### src/rtl/uart_rx_fifo.sv
`default_nettype none
// ============================================================================
// Module      : uart_rx_fifo
// Description : 8N1 UART receiver with a first-word fall-through RX FIFO and
//               single-cycle framing/overrun/parity error pulses.
//               Optional even-parity support when UART_RX_PARITY_EN is defined.
// Revision    : 1.0 - initial release
// ============================================================================
module uart_rx_fifo #(
    parameter int CLKS_PER_BIT = 434,
    parameter int FIFO_DEPTH   = 4
) (
    input  logic                          clk,
    input  logic                          rst,
    input  logic                          uart_rx,
    output logic [7:0]                    rx_data,
    output logic                          rx_valid,
    input  logic                          rx_ready,
    output logic                          rx_busy,
    output logic                          frame_err,
    output logic                          overrun,
    output logic                          parity_err,
    output logic [$clog2(FIFO_DEPTH):0]   fifo_count
);

    localparam int c_CW = $clog2(CLKS_PER_BIT);
    localparam int c_AW = $clog2(FIFO_DEPTH);

    localparam logic [c_CW-1:0] c_CNT_MID = c_CW'(CLKS_PER_BIT / 2 - 1);
    localparam logic [c_CW-1:0] c_CNT_END = c_CW'(CLKS_PER_BIT - 1);

    localparam logic [2:0] c_IDLE      = 3'd0;
    localparam logic [2:0] c_START     = 3'd1;
    localparam logic [2:0] c_DATA      = 3'd2;
    localparam logic [2:0] c_STOP      = 3'd3;
    localparam logic [2:0] c_WAIT_HIGH = 3'd4;
`ifdef UART_RX_PARITY_EN
    localparam logic [2:0] c_PARITY    = 3'd5;
`endif

    logic              r_sync1;
    logic              r_sync2;
    logic [2:0]        r_state;
    logic [c_CW-1:0]   r_cnt;
    logic [2:0]        r_bit_idx;
    logic [7:0]        r_shift;
    logic              r_frame_err;
    logic              r_overrun;
    logic [7:0]        r_rx_data;
    logic [7:0]        r_mem [FIFO_DEPTH];
    logic [c_AW:0]     r_wr_ptr;
    logic [c_AW:0]     r_rd_ptr;

    logic              w_rxs;
    logic              w_cnt_end;
    logic              w_stop_sample;
    logic              w_par_ok;
    logic              w_fifo_full;
    logic              w_fifo_empty;
    logic              w_pop;
    logic              w_byte_ok;
    logic              w_push;
    logic              w_overrun_evt;
    logic [c_AW-1:0]   w_rd_next_idx;

    assign w_rxs         = r_sync2;
    assign w_cnt_end     = (r_cnt == c_CNT_END);
    assign w_stop_sample = (r_state == c_STOP) && w_cnt_end;

    assign w_fifo_empty  = (r_wr_ptr == r_rd_ptr);
    assign w_fifo_full   = (r_wr_ptr[c_AW] != r_rd_ptr[c_AW]) &&
                           (r_wr_ptr[c_AW-1:0] == r_rd_ptr[c_AW-1:0]);
    assign w_pop         = !w_fifo_empty && rx_ready;
    assign w_rd_next_idx = r_rd_ptr[c_AW-1:0] + 1'b1;

    // A pop in the same cycle frees the slot, so a full FIFO only overruns
    // when the consumer is not draining it.
    assign w_byte_ok     = w_stop_sample && w_rxs && w_par_ok;
    assign w_push        = w_byte_ok && (!w_fifo_full || w_pop);
    assign w_overrun_evt = w_byte_ok && w_fifo_full && !w_pop;

    assign rx_data    = r_rx_data;
    assign rx_valid   = !w_fifo_empty;
    assign rx_busy    = (r_state != c_IDLE);
    assign frame_err  = r_frame_err;
    assign overrun    = r_overrun;
    assign fifo_count = r_wr_ptr - r_rd_ptr;

`ifdef UART_RX_PARITY_EN
    logic r_par_bit;
    logic r_parity_err;

    assign w_par_ok   = ~^{r_shift, r_par_bit};
    assign parity_err = r_parity_err;

    always_ff @(posedge clk) begin
        if (rst) begin
            r_parity_err <= 1'b0;
        end else begin
            r_parity_err <= w_stop_sample && w_rxs && !w_par_ok;
        end
    end
`else
    assign w_par_ok   = 1'b1;
    assign parity_err = 1'b0;
`endif

    always_ff @(posedge clk) begin
        if (rst) begin
            r_sync1 <= 1'b1;
            r_sync2 <= 1'b1;
        end else begin
            r_sync1 <= uart_rx;
            r_sync2 <= r_sync1;
        end
    end

    always_ff @(posedge clk) begin
        if (rst) begin
            r_state     <= c_IDLE;
            r_cnt       <= '0;
            r_bit_idx   <= '0;
            r_shift     <= '0;
            r_frame_err <= 1'b0;
            r_overrun   <= 1'b0;
`ifdef UART_RX_PARITY_EN
            r_par_bit   <= 1'b0;
`endif
        end else begin
            r_frame_err <= 1'b0;
            r_overrun   <= w_overrun_evt;
            case (r_state)
                c_IDLE: begin
                    if (!w_rxs) begin
                        r_state <= c_START;
                        r_cnt   <= '0;
                    end
                end
                c_START: begin
                    if (r_cnt == c_CNT_MID) begin
                        r_cnt <= '0;
                        // Line back high at mid-start: treat as a glitch.
                        if (w_rxs) begin
                            r_state <= c_IDLE;
                        end else begin
                            r_state   <= c_DATA;
                            r_bit_idx <= '0;
                        end
                    end else begin
                        r_cnt <= r_cnt + 1'b1;
                    end
                end
                c_DATA: begin
                    if (w_cnt_end) begin
                        r_cnt     <= '0;
                        r_shift   <= {w_rxs, r_shift[7:1]};
                        r_bit_idx <= r_bit_idx + 1'b1;
                        if (r_bit_idx == 3'd7) begin
`ifdef UART_RX_PARITY_EN
                            r_state <= c_PARITY;
`else
                            r_state <= c_STOP;
`endif
                        end
                    end else begin
                        r_cnt <= r_cnt + 1'b1;
                    end
                end
`ifdef UART_RX_PARITY_EN
                c_PARITY: begin
                    if (w_cnt_end) begin
                        r_cnt     <= '0;
                        r_par_bit <= w_rxs;
                        r_state   <= c_STOP;
                    end else begin
                        r_cnt <= r_cnt + 1'b1;
                    end
                end
`endif
                c_STOP: begin
                    if (w_cnt_end) begin
                        r_cnt <= '0;
                        if (w_rxs) begin
                            r_state <= c_IDLE;
                        end else begin
                            r_frame_err <= 1'b1;
                            r_state     <= c_WAIT_HIGH;
                        end
                    end else begin
                        r_cnt <= r_cnt + 1'b1;
                    end
                end
                c_WAIT_HIGH: begin
                    if (w_rxs) begin
                        r_state <= c_IDLE;
                        r_cnt   <= '0;
                    end
                end
                default: begin
                    r_state <= c_IDLE;
                    r_cnt   <= '0;
                end
            endcase
        end
    end

    always_ff @(posedge clk) begin
        if (rst) begin
            r_wr_ptr <= '0;
            r_rd_ptr <= '0;
        end else begin
            if (w_push) begin
                r_wr_ptr <= r_wr_ptr + 1'b1;
            end
            if (w_pop) begin
                r_rd_ptr <= r_rd_ptr + 1'b1;
            end
        end
    end

    always_ff @(posedge clk) begin
        if (w_push) begin
            r_mem[r_wr_ptr[c_AW-1:0]] <= r_shift;
        end
    end

    // Registered head byte: tracks the post-edge FIFO head, holds when empty.
    always_ff @(posedge clk) begin
        if (rst) begin
            r_rx_data <= '0;
        end else if (w_fifo_empty) begin
            if (w_push) begin
                r_rx_data <= r_shift;
            end
        end else if (w_pop) begin
            if (fifo_count == {{c_AW{1'b0}}, 1'b1}) begin
                if (w_push) begin
                    r_rx_data <= r_shift;
                end
            end else begin
                r_rx_data <= r_mem[w_rd_next_idx];
            end
        end
    end

endmodule
`default_nettype wire

### config.mk
export PLATFORM = asap7
export DESIGN_NAME = uart_rx_fifo
export DESIGN_NICKNAME = d
export VERILOG_FILES = /design/src/rtl/uart_rx_fifo.sv
export SDC_FILE = /design/constraint.sdc
export NUM_CORES = 1
export LEC_CHECK = 0
export BUFFER_PORTS_ARGS = -buffer_cell BUFx2_ASAP7_75t_R
export CAP_MARGIN = 0
export CORE_MARGIN = 2.5
export CORE_UTILIZATION = 40
export CORNER = BC
export CTS_CLUSTER_DIAMETER = 20
export DETAILED_ROUTE_END_ITERATION = 10
export PLACE_DENSITY_LB_ADDON = 0.15
export SYNTH_ARGS = -nofsm -noshare
export SYNTH_HDL_FRONTEND = slang
export SYNTH_SLANG_ARGS = --single-unit
export TNS_END_PERCENT = 1
### constraint.sdc
# times in ps, capacitances in fF
create_clock -name clk -period 390 [get_ports clk]
set_input_delay 39 -clock clk [delete_from_list [all_inputs] [get_ports clk]]
set_output_delay 39 -clock clk [all_outputs]
set_load 2 [all_outputs]
# == Word level (Yosys, flattened, before mapping) ==
# Memories as Yosys holds them, arrays and structs flattened.
# Cells that the tools add are included.
# totals
output_inout_bits,16
memories,1
mem_bits_rw,32
ff_bits,41
in_bits,4
elab_cells,84
# mem_list
name,depth,width,read_ports,rd_clocked_by_memory_dff,write_ports,line_no,source
r_mem,4,8,1,0,1,50,logic [7:0] r_mem [FIFO_DEPTH];
# op_classes
bitwise,2
addsub,6
eq_ne,18
n_reduce_logical,21
muxes,25
# ops
cell,count
$mux 9,4
$pmux 9 s4,1
$mux 8,4
$mux 3,10
$pmux 3 s5,1
$ne 2x2->1 const B,7
$add 3x1->3 const B,3
$add 9x1->9 const B,1
$eq 9x8->1 const B,1
$eq 9x9->1 const B,1
$logic_and 1x1->1,7
$eq 3x1->1 const B,2
$eq 3x2->1 const B,2
$eq 3x3->1 const B,2
$pmux 3 s2,1
$reduce_and 6->1,1
$reduce_and 2->1,2
$reduce_and 4->1,1
$reduce_bool 2->1,2
$eq 3x3->1,1
$logic_not 1->1,3
$logic_not 3->1,1
$mux 1,3
$reduce_bool 3->1,1
other kinds (9),10

# == Depth between registers and ports, before layout ==
# Gate-level depths: netlist (run 1).
# depth
depth_word,9
ltp_mapped,11
depth_no_buf,8

# == Worst setup path after synthesis (run 1) ==
# No wires, ideal clock.
# synth_path
kind,reg2reg
startpoint,reg r_rd_ptr[0]
endpoint,"reg r_rx_data[0], in the netlist rx_data[0]"
path_stages_with_launch,12
n_path_buf,3
t_arrival_ps,258.7
synth_period_minus_slack_ps,273.8
setup_ps,15.0
t_required_ps,375.0
slack_ps,116.2
cell_sequence,DFFHQNx1 > BUFx6f > INVx1 > BUFx2 > NAND2x1 > FAx1 > NAND2x1 > OAI21x1 > BUFx6f > AOI22x1 > AND4x1 > AO21x2
# synth_via
elab_chain_len,9
word_cells_on_any_way,17
cone_classes,2 x add/sub; 3 x eq/ne; 4 x mux; 7 x reduce/logical; 1 x memory
# synth_rtl
element,line_no,source
from (decl),52,logic [c_AW:0] r_rd_ptr;
from (signal assigned),216,r_rd_ptr <= r_rd_ptr + 1'b1;
branches (longest 9 deep; another with $mem_v2 4x8),n/a,
to (signal assigned),233,r_rx_data <= r_shift;
to (signal assigned),238,r_rx_data <= r_shift;
to (signal assigned),241,r_rx_data <= r_mem[w_rd_next_idx];
to (decl),49,logic [7:0] r_rx_data;
# Parallel ways; which one is timed is not known. The select of a mux whose other input is x is not followed.
# A chain may end at the register's enable or synchronous reset.

# == Worst setup path after layout (run 1) ==
# layout_path
startpoint,reg r_rd_ptr[0]
endpoint,"reg r_rx_data[5], in the netlist rx_data[5]"
# The elaborated chain is that of the path after synthesis.

==> results.txt, run 1 <==
Hold Path Stages: 2
crit path DAT: 350 ps
Min Hold Slack: 4.29 ps
Detailed Route WL: 956 microns
type of origin of the critical path: flop
DR vias/cell: 6.55
Initial Util: 40.9%
non-filler cells, final: 512
die area: 274 sq um
CP Capture Type: flop
fmax: 3.23 GHz
M4 Wirelength: 57 microns
Final Hold Fails: 0
Synth Register Bits: 73
global placement routability congestion: 0.551
core area: 130 sq um
Starting DRT DRC Count: 65
root buffer cell: BUFx4
Top Ports: 20
Clock Sinks: 73
WL/cell: 1.87 microns
gr usage total: 4.34%
Hold-fix buffers, CTS: 0
pin count of the biggest net entering global routing: 29
CTS H-tree depth: 3
hpwl dp: 699 microns
M3 Use GR: 7.08%
Routed Antenna Nets: 0
M2 wire length: 471 microns
Crit Path Category: reg -> reg
Layout area overhead: 5.91%
R2R Setup Slk: 80 ps
CP max FO: 17
Critical R2R Capture: rx_data[5]
worst r2r path cells: 9
syn_nets: 427
Most Crowded Layer GR: M2
antenna diode instance count: 0
Required @ worst endpoint: 430 ps
worst slew pin tran: 143 ps
Lkg Pwr: 38.2 nW
Pins Over Slew Limit: 0
clock-pin slew on the worst setup and hold paths: 17 ps
Final period util: 79.4%
grt M2 use: 11.1%
max cap viols: 0
Cell Pwr Density: 10,400 nW/um^2
M4 capacity usage during global routing: 1.53%
Die W: 16.5 microns
PostCTS Resize Cnt: 0
Syn Inst Count: 422
FP Rows: 42
vias in the first global route: 2,992
RR Startpoint: r_rd_ptr[0]
later-pin clock latency in the skew report: 48 ps
global-route wire length before repair: 1530 microns
hold worst-path end: r_sync1
yosys warns: 1
RSZ-0062 raised after global routing: false
endpoints failing setup: 0
status: complete, no violations
minimum clock period: 310 ps
fill cell count: 662
Cell Area, Synth: 53.3 sq um
Slew headroom: 55.3%
register area share after synthesis: 39.9%
Syn Area/Cell: 0.126 sq um
Setup Buffers After CTS: 0
clk buf depth: 2
total number of vias: 3,353
peak supply drop: 2.90 mV
DRC viols: 0
total negative slack: 0 ps
fraction of layout cells with a size suffix above 1: 31.8%
library cells used by synthesis: 34
drt first pass iters: 2
TritonCTS clock tree: built
worst clock skew: 2.94 ps
WL M3: 398 microns
NumNets Final: 430
CTS buffer count: 9
HP Class: in -> reg
Inst Count DP: 498
Die Height: 16.5 microns
Hold Crit Start: uart_rx
GRT Residual Overflow: 0
Port Buf Inserts: 18
==> state kept, by name (all words and copies together) (netlist names) <==
| name | cells |
|---|---|
| r_state | 3 |
| r_sync1 | 1 |
| r_shift | 8 |
| rx_data | 8 |
| r_mem | 32 |
| r_cnt | 9 |
| r_wr_ptr | 3 |
| overrun | 1 |
| frame_err | 1 |
| r_rd_ptr | 3 |
| r_sync2 | 1 |
| r_bit_idx | 3 |
==> cell usage after synthesis <==
master,instances,area (sq um)
INVx2,1,0.0583
AO32x1,1,0.117
OR2x2,5,0.437
BUFx3,3,0.262
FAx1,1,0.204
NOR2x1,12,1.05
NAND2x1,74,6.47
AND5x1,2,0.233
TIELOx1,1,0.0437
OR5x1,2,0.233
OR4x1,5,0.510
OA211x2,26,3.03
NAND3x1,2,0.321
AND2x2,14,1.22
OR4x2,1,0.117
INVx3,1,0.0729
AO21x1,5,0.437
AND3x1,20,1.75
XOR2x2,4,0.642
XNOR2x2,8,1.28
AO211x2,1,0.233
XNOR2x1,1,0.175
AOI22x1,1,0.146
AND4x1,13,1.33
BUFx2,18,1.31
DFFHQNx1,73,21.3
AOI21x1,11,1.28
BUFx6f,7,1.02
OR3x2,2,0.204
OA21x2,31,3.16
INVx1,50,2.19
OR3x1,15,1.31
AO21x2,8,0.816
OAI21x1,3,0.350
==> per-layer routing <==
layer | vias up | part of all wire [%]
M7 | - | 0
M6 | 0 | 0
M5 | 0 | 3.0
M4 | 29 | 6.0
M3 | 145 | 42
M2 | 1785 | 49
M1 | 1394 | -
==> where the power goes <==
part / total [mW] / leakage, nW / switching (mW) / internal [mW]
Sequential: 0.299 / 11.8 / 0.00863 / 0.290
Clock: 0.212 / 1.51 / 0.0976 / 0.114
Combinational: 0.0770 / 24.9 / 0.0423 / 0.0347
==> stage by stage <==
| step | worst slack [ps] | area [sq um] | power [mW] | utilization [%] |
|---|---|---|---|---|
| 2_1_floorplan | 116 | 53.3 | 0.382 | - |
| 3_3_place_gp | 88.0 | 54.7 | 0.387 | 41.9 |
| 5_1_grt | 68.9 | 56.5 | 0.605 | 43.3 |
| 4_1_cts | 83.6 | 56.5 | 0.592 | 43.3 |
| 6_report | 80.4 | 56.5 | 0.587 | 43.3 |
| 3_5_place_dp | 82.6 | 54.7 | 0.387 | 41.9 |
==> cells by family after synthesis <==
| kind of cell | after synthesis | share of synthesized area, % |
|---|---|---|
| AO/OA/AOI/OAI | 87 | 18.0 |
| XOR/XNOR | 13 | 3.94 |
| adder cells (fa/ha/maj) | 1 | 0.383 |
| buffers and inverters | 80 | 9.22 |
| flip-flops | 73 | 39.9 |
| other | 1 | 0.0820 |
| AND/OR/NAND/NOR | 167 | 28.5 |
==> critical path, cell delays in order, from the launching register on <==
cell and delay (ps):
DFFHQNx1 58, INVx1 35, NAND2x1 23, FAx1 50, NAND2x1 21, OAI21x1 9
BUFx3 27, AOI22x1 32, AND4x1 29, AO21x2 13
==> how the worst max path moves through the flow <==
stage | from | endpoint | slack [ps] | depth (start not counted)
floorplan | r_rd_ptr[0] | rx_data[0] | 116 | 11
global placement | r_rd_ptr[0] | rx_data[5] | 88 | 9
detailed placement | r_rd_ptr[0] | rx_data[3] | 83 | 9
CTS | r_rd_ptr[0] | rx_data[3] | 84 | 9
global route | r_rd_ptr[0] | rx_data[3] | 69 | 9
finish | r_rd_ptr[0] | rx_data[5] | 80 | 9
==> layout make-up <==
type	instances	area, sq um	area share [%]
Multi-Input combinational cell	268	27.1	47.9
Sequential cell	73	21.3	37.7
Tap cell	84	2.45	4.34
Inverter	52	2.32	4.11
Clock buffer	13	1.74	3.07
Timing Repair Buffer	20	1.49	2.63
Clock inverter	1	0.0729	0.129
Tie cell	1	0.0437	0.0775
==> layout by cell type (no fill, tap or decap) <==
| cell type | count |
|---|---|
| NAND2x1 | 74 |
| DFFHQNx1 | 73 |
| INVx1 | 50 |
| OA21x2 | 31 |
| OA211x2 | 26 |
| AND3x1 | 20 |
| BUFx2 | 18 |
| OR3x1 | 15 |
| AND2x2 | 14 |
| AND4x1 | 13 |
| NOR2x1 | 12 |
| AOI21x1 | 11 |
| BUFx4 | 9 |
| XNOR2x2 | 8 |
| AO21x2 | 8 |
| OR4x1 | 5 |
| OR2x2 | 5 |
| AO21x1 | 5 |
| XOR2x2 | 4 |
| OAI21x1 | 3 |
| BUFx12 | 3 |
| INVx3 | 2 |
| AND5x1 | 2 |
| OR5x1 | 2 |
| NAND3x1 | 2 |
| OR3x2 | 2 |
| BUFx3 | 2 |
| XNOR2x1 | 1 |
| OR4x2 | 1 |
| AO211x2 | 1 |
| AOI22x1 | 1 |
| INVx2 | 1 |
| AO32x1 | 1 |
| FAx1 | 1 |
| TIELOx1 | 1 |
| BUFx4f | 1 |
(Power assumes the default switching activity.)
==> run 2, diff against run 1 <==
Clock period 390 ps to 258 ps, I/O delays scaled along.
==> results.txt, run 2 (synthesis gave the netlist of run 1 again) <==
root buffer cell: BUFx4 (unchanged)
max cap viols: 0 (unchanged)
FP Rows: 42 (unchanged)
total number of vias: 3,352 (was 3,353)
crit path DAT: 280 ps (was 350 ps)
Final Hold Fails: 0 (unchanged)
minimum clock period: 240 ps (was 310 ps)
pin count of the biggest net entering global routing: 33 (was 29)
Hold Path Stages: 3 (was 2)
Die W: 16.5 microns (unchanged)
TritonCTS clock tree: built (unchanged)
Hold Crit Start: rx_ready (was uart_rx)
antenna diode instance count: 0 (unchanged)
fraction of layout cells with a size suffix above 1: 34.5% (was 31.8%)
core area: 130 sq um (unchanged)
Place WS: 15.5 ps (was 82.6 ps)
sequential group share of total power: 45.7% (was 50.9%)
min setup slack post-route: 18.1 ps (was 80.4 ps)
WL/cell: 1.78 microns (was 1.87 microns)
M2 wire length: 464 microns (was 471 microns)
hpwl dp: 698 microns (was 699 microns)
global-route wire length before repair: 1540 microns (was 1530 microns)
later-pin clock latency in the skew report: 48 ps (about the same)
Top Ports: 20 (unchanged)
M4 Wirelength: 43 microns (was 57 microns)
clk buf depth: 2 (unchanged)
DRC viols: 0 (unchanged)
CP Capture Type: flop (unchanged)
Final period util: 93.0% (was 79.4%)
Initial Util: 40.9% (unchanged)
global placement routability congestion: 0.530 (was 0.551)
status: complete, no violations (unchanged)
Clock Sinks: 73 (unchanged)
Routed Antenna Nets: 0 (unchanged)
Lkg Pwr: 40.8 nW (was 38.2 nW)
WL M3: 409 microns (was 398 microns)
CP max FO: 8 (was 17)
Layout area overhead: 9.65% (was 5.91%)
NumNets Final: 444 (was 430)
Required @ worst endpoint: 298 ps (was 430 ps)
Slew headroom: 55.3% (about the same)
PostCTS Resize Cnt: 0 (unchanged)
DR vias/cell: 6.36 (was 6.55)
endpoints failing setup: 0 (unchanged)
die area: 274 sq um (unchanged)
worst r2r path cells: 9 (unchanged)
clock-pin slew on the worst setup and hold paths: 17 ps (about the same)
worst setup path start: r_rd_ptr[0] (unchanged)
vias in the first global route: 3,055 (was 2,992)
HP Class: in -> reg (unchanged)
Detailed Route WL: 940 microns (was 956 microns)
Cell Pwr Density: 16,900 nW/um^2 (was 10,400 nW/um^2)
drt first pass iters: 3 (was 2)
Starting DRT DRC Count: 42 (was 65)
GRT Residual Overflow: 0 (unchanged)
gr usage total: 4.30% (was 4.34%)
Pint: 0.749 mW (was 0.439 mW)
Die Height: 16.5 microns (unchanged)
Crit Path Category: reg -> reg (unchanged)
total negative slack: 0 ps (unchanged)
max reg flops: 32 (unchanged)
worst slew pin tran: 143 ps (about the same)
clock share of power: 42.4% (was 36.0%)
peak supply drop: 5.61 mV (was 2.90 mV)
Gate power share: 12.0% (was 13.1%)
Sw Ratio: 24.1% (was 25.3%)
type of origin of the critical path: flop (unchanged)
RR Startpoint: r_rd_ptr[0] (unchanged)
Port Buf Inserts: 18 (unchanged)
Pins Over Slew Limit: 0 (unchanged)
R2R Setup Slk: 18 ps (was 80 ps)
CTS buffer count: 9 (unchanged)
CTS H-tree depth: 3 (unchanged)
NetSw: 0.238 mW (was 0.149 mW)
RSZ-0062 raised after global routing: false (unchanged)
fmax: 4.17 GHz (was 3.23 GHz)
most frequent cells in the layout: 73 x NAND2x1, 73 x DFFHQNx1, 49 x INVx1 (was 74 x NAND2x1, 73 x DFFHQNx1, 50 x INVx1)
worst clock skew: 2.82 ps (was 2.94 ps)
Setup Buffers After CTS: 0 (unchanged)
-- run 2: final cells by class --
class | count | area, sq um
timing repair buffer | 34 | 2.68
fill | 673 | 72.0
multi-input combinational | 268 | 27.1
sequential | 73 | 21.3
tap | 84 | 2.45
clock buffer | 14 | 2.46
tie | 1 | 0.0437
inverter | 52 | 2.33
clock inverter | 1 | 0.0729
-- run 2: path summary, 6_finish.rpt --
path	to
worst max-delay path	rx_data[7]
worst min-delay path	r_rd_ptr[0]
worst max register to register	rx_data[7]
worst min register to register	r_sync2
-- run 2: worst max-delay path, cell delays in order (launching register included) --
cell and delay [ps]:
DFFHQNx1 49, INVx2 12, NAND2x2 10, FAx1 46, NAND2x1 17, OAI21x1 22
BUFx3 28, NAND2x1 10, AND4x1 24, AO21x2 13
-- run 2: power by group through the flow --
stage                     sequential [mW]  clock (mW)  combinational, mW
final                               0.451       0.418              0.118
after global routing                0.451       0.437              0.126
after CTS                           0.451       0.422              0.119
after detailed placement            0.467           0              0.118
after global placement              0.467           0              0.118
after floorplan                     0.463           0              0.115
-- run 2: layer usage --
layer	share of wire, %	track usage, %	up-vias
M1	-	-	1422
M5	2.3	1.63	0
M2	49	10.7	1806
M6	0	0	0
M7	0	0	-
M4	4.6	1.33	20
M3	44	7.35	104
-- run 2: repair_timing --
action,CTS,global route
hold buffers,1,1
setup endpoints to repair,0,0
hold endpoints to repair,1,1
-- run 2: metrics by stage --
stage                     area [sq um]  hold slack, ps  total power [mW]  std cells  util, %
after detailed placement          55.8            31.4             0.586        510     42.8
after global placement            55.8            31.5             0.585        510     42.8
after CTS                         58.4            1.36             0.992        526     44.8
after global routing              58.5            1.44              1.01        527     44.8
final                             58.5            4.42             0.987        527     44.8
after floorplan                   53.5            30.4             0.578        422        -
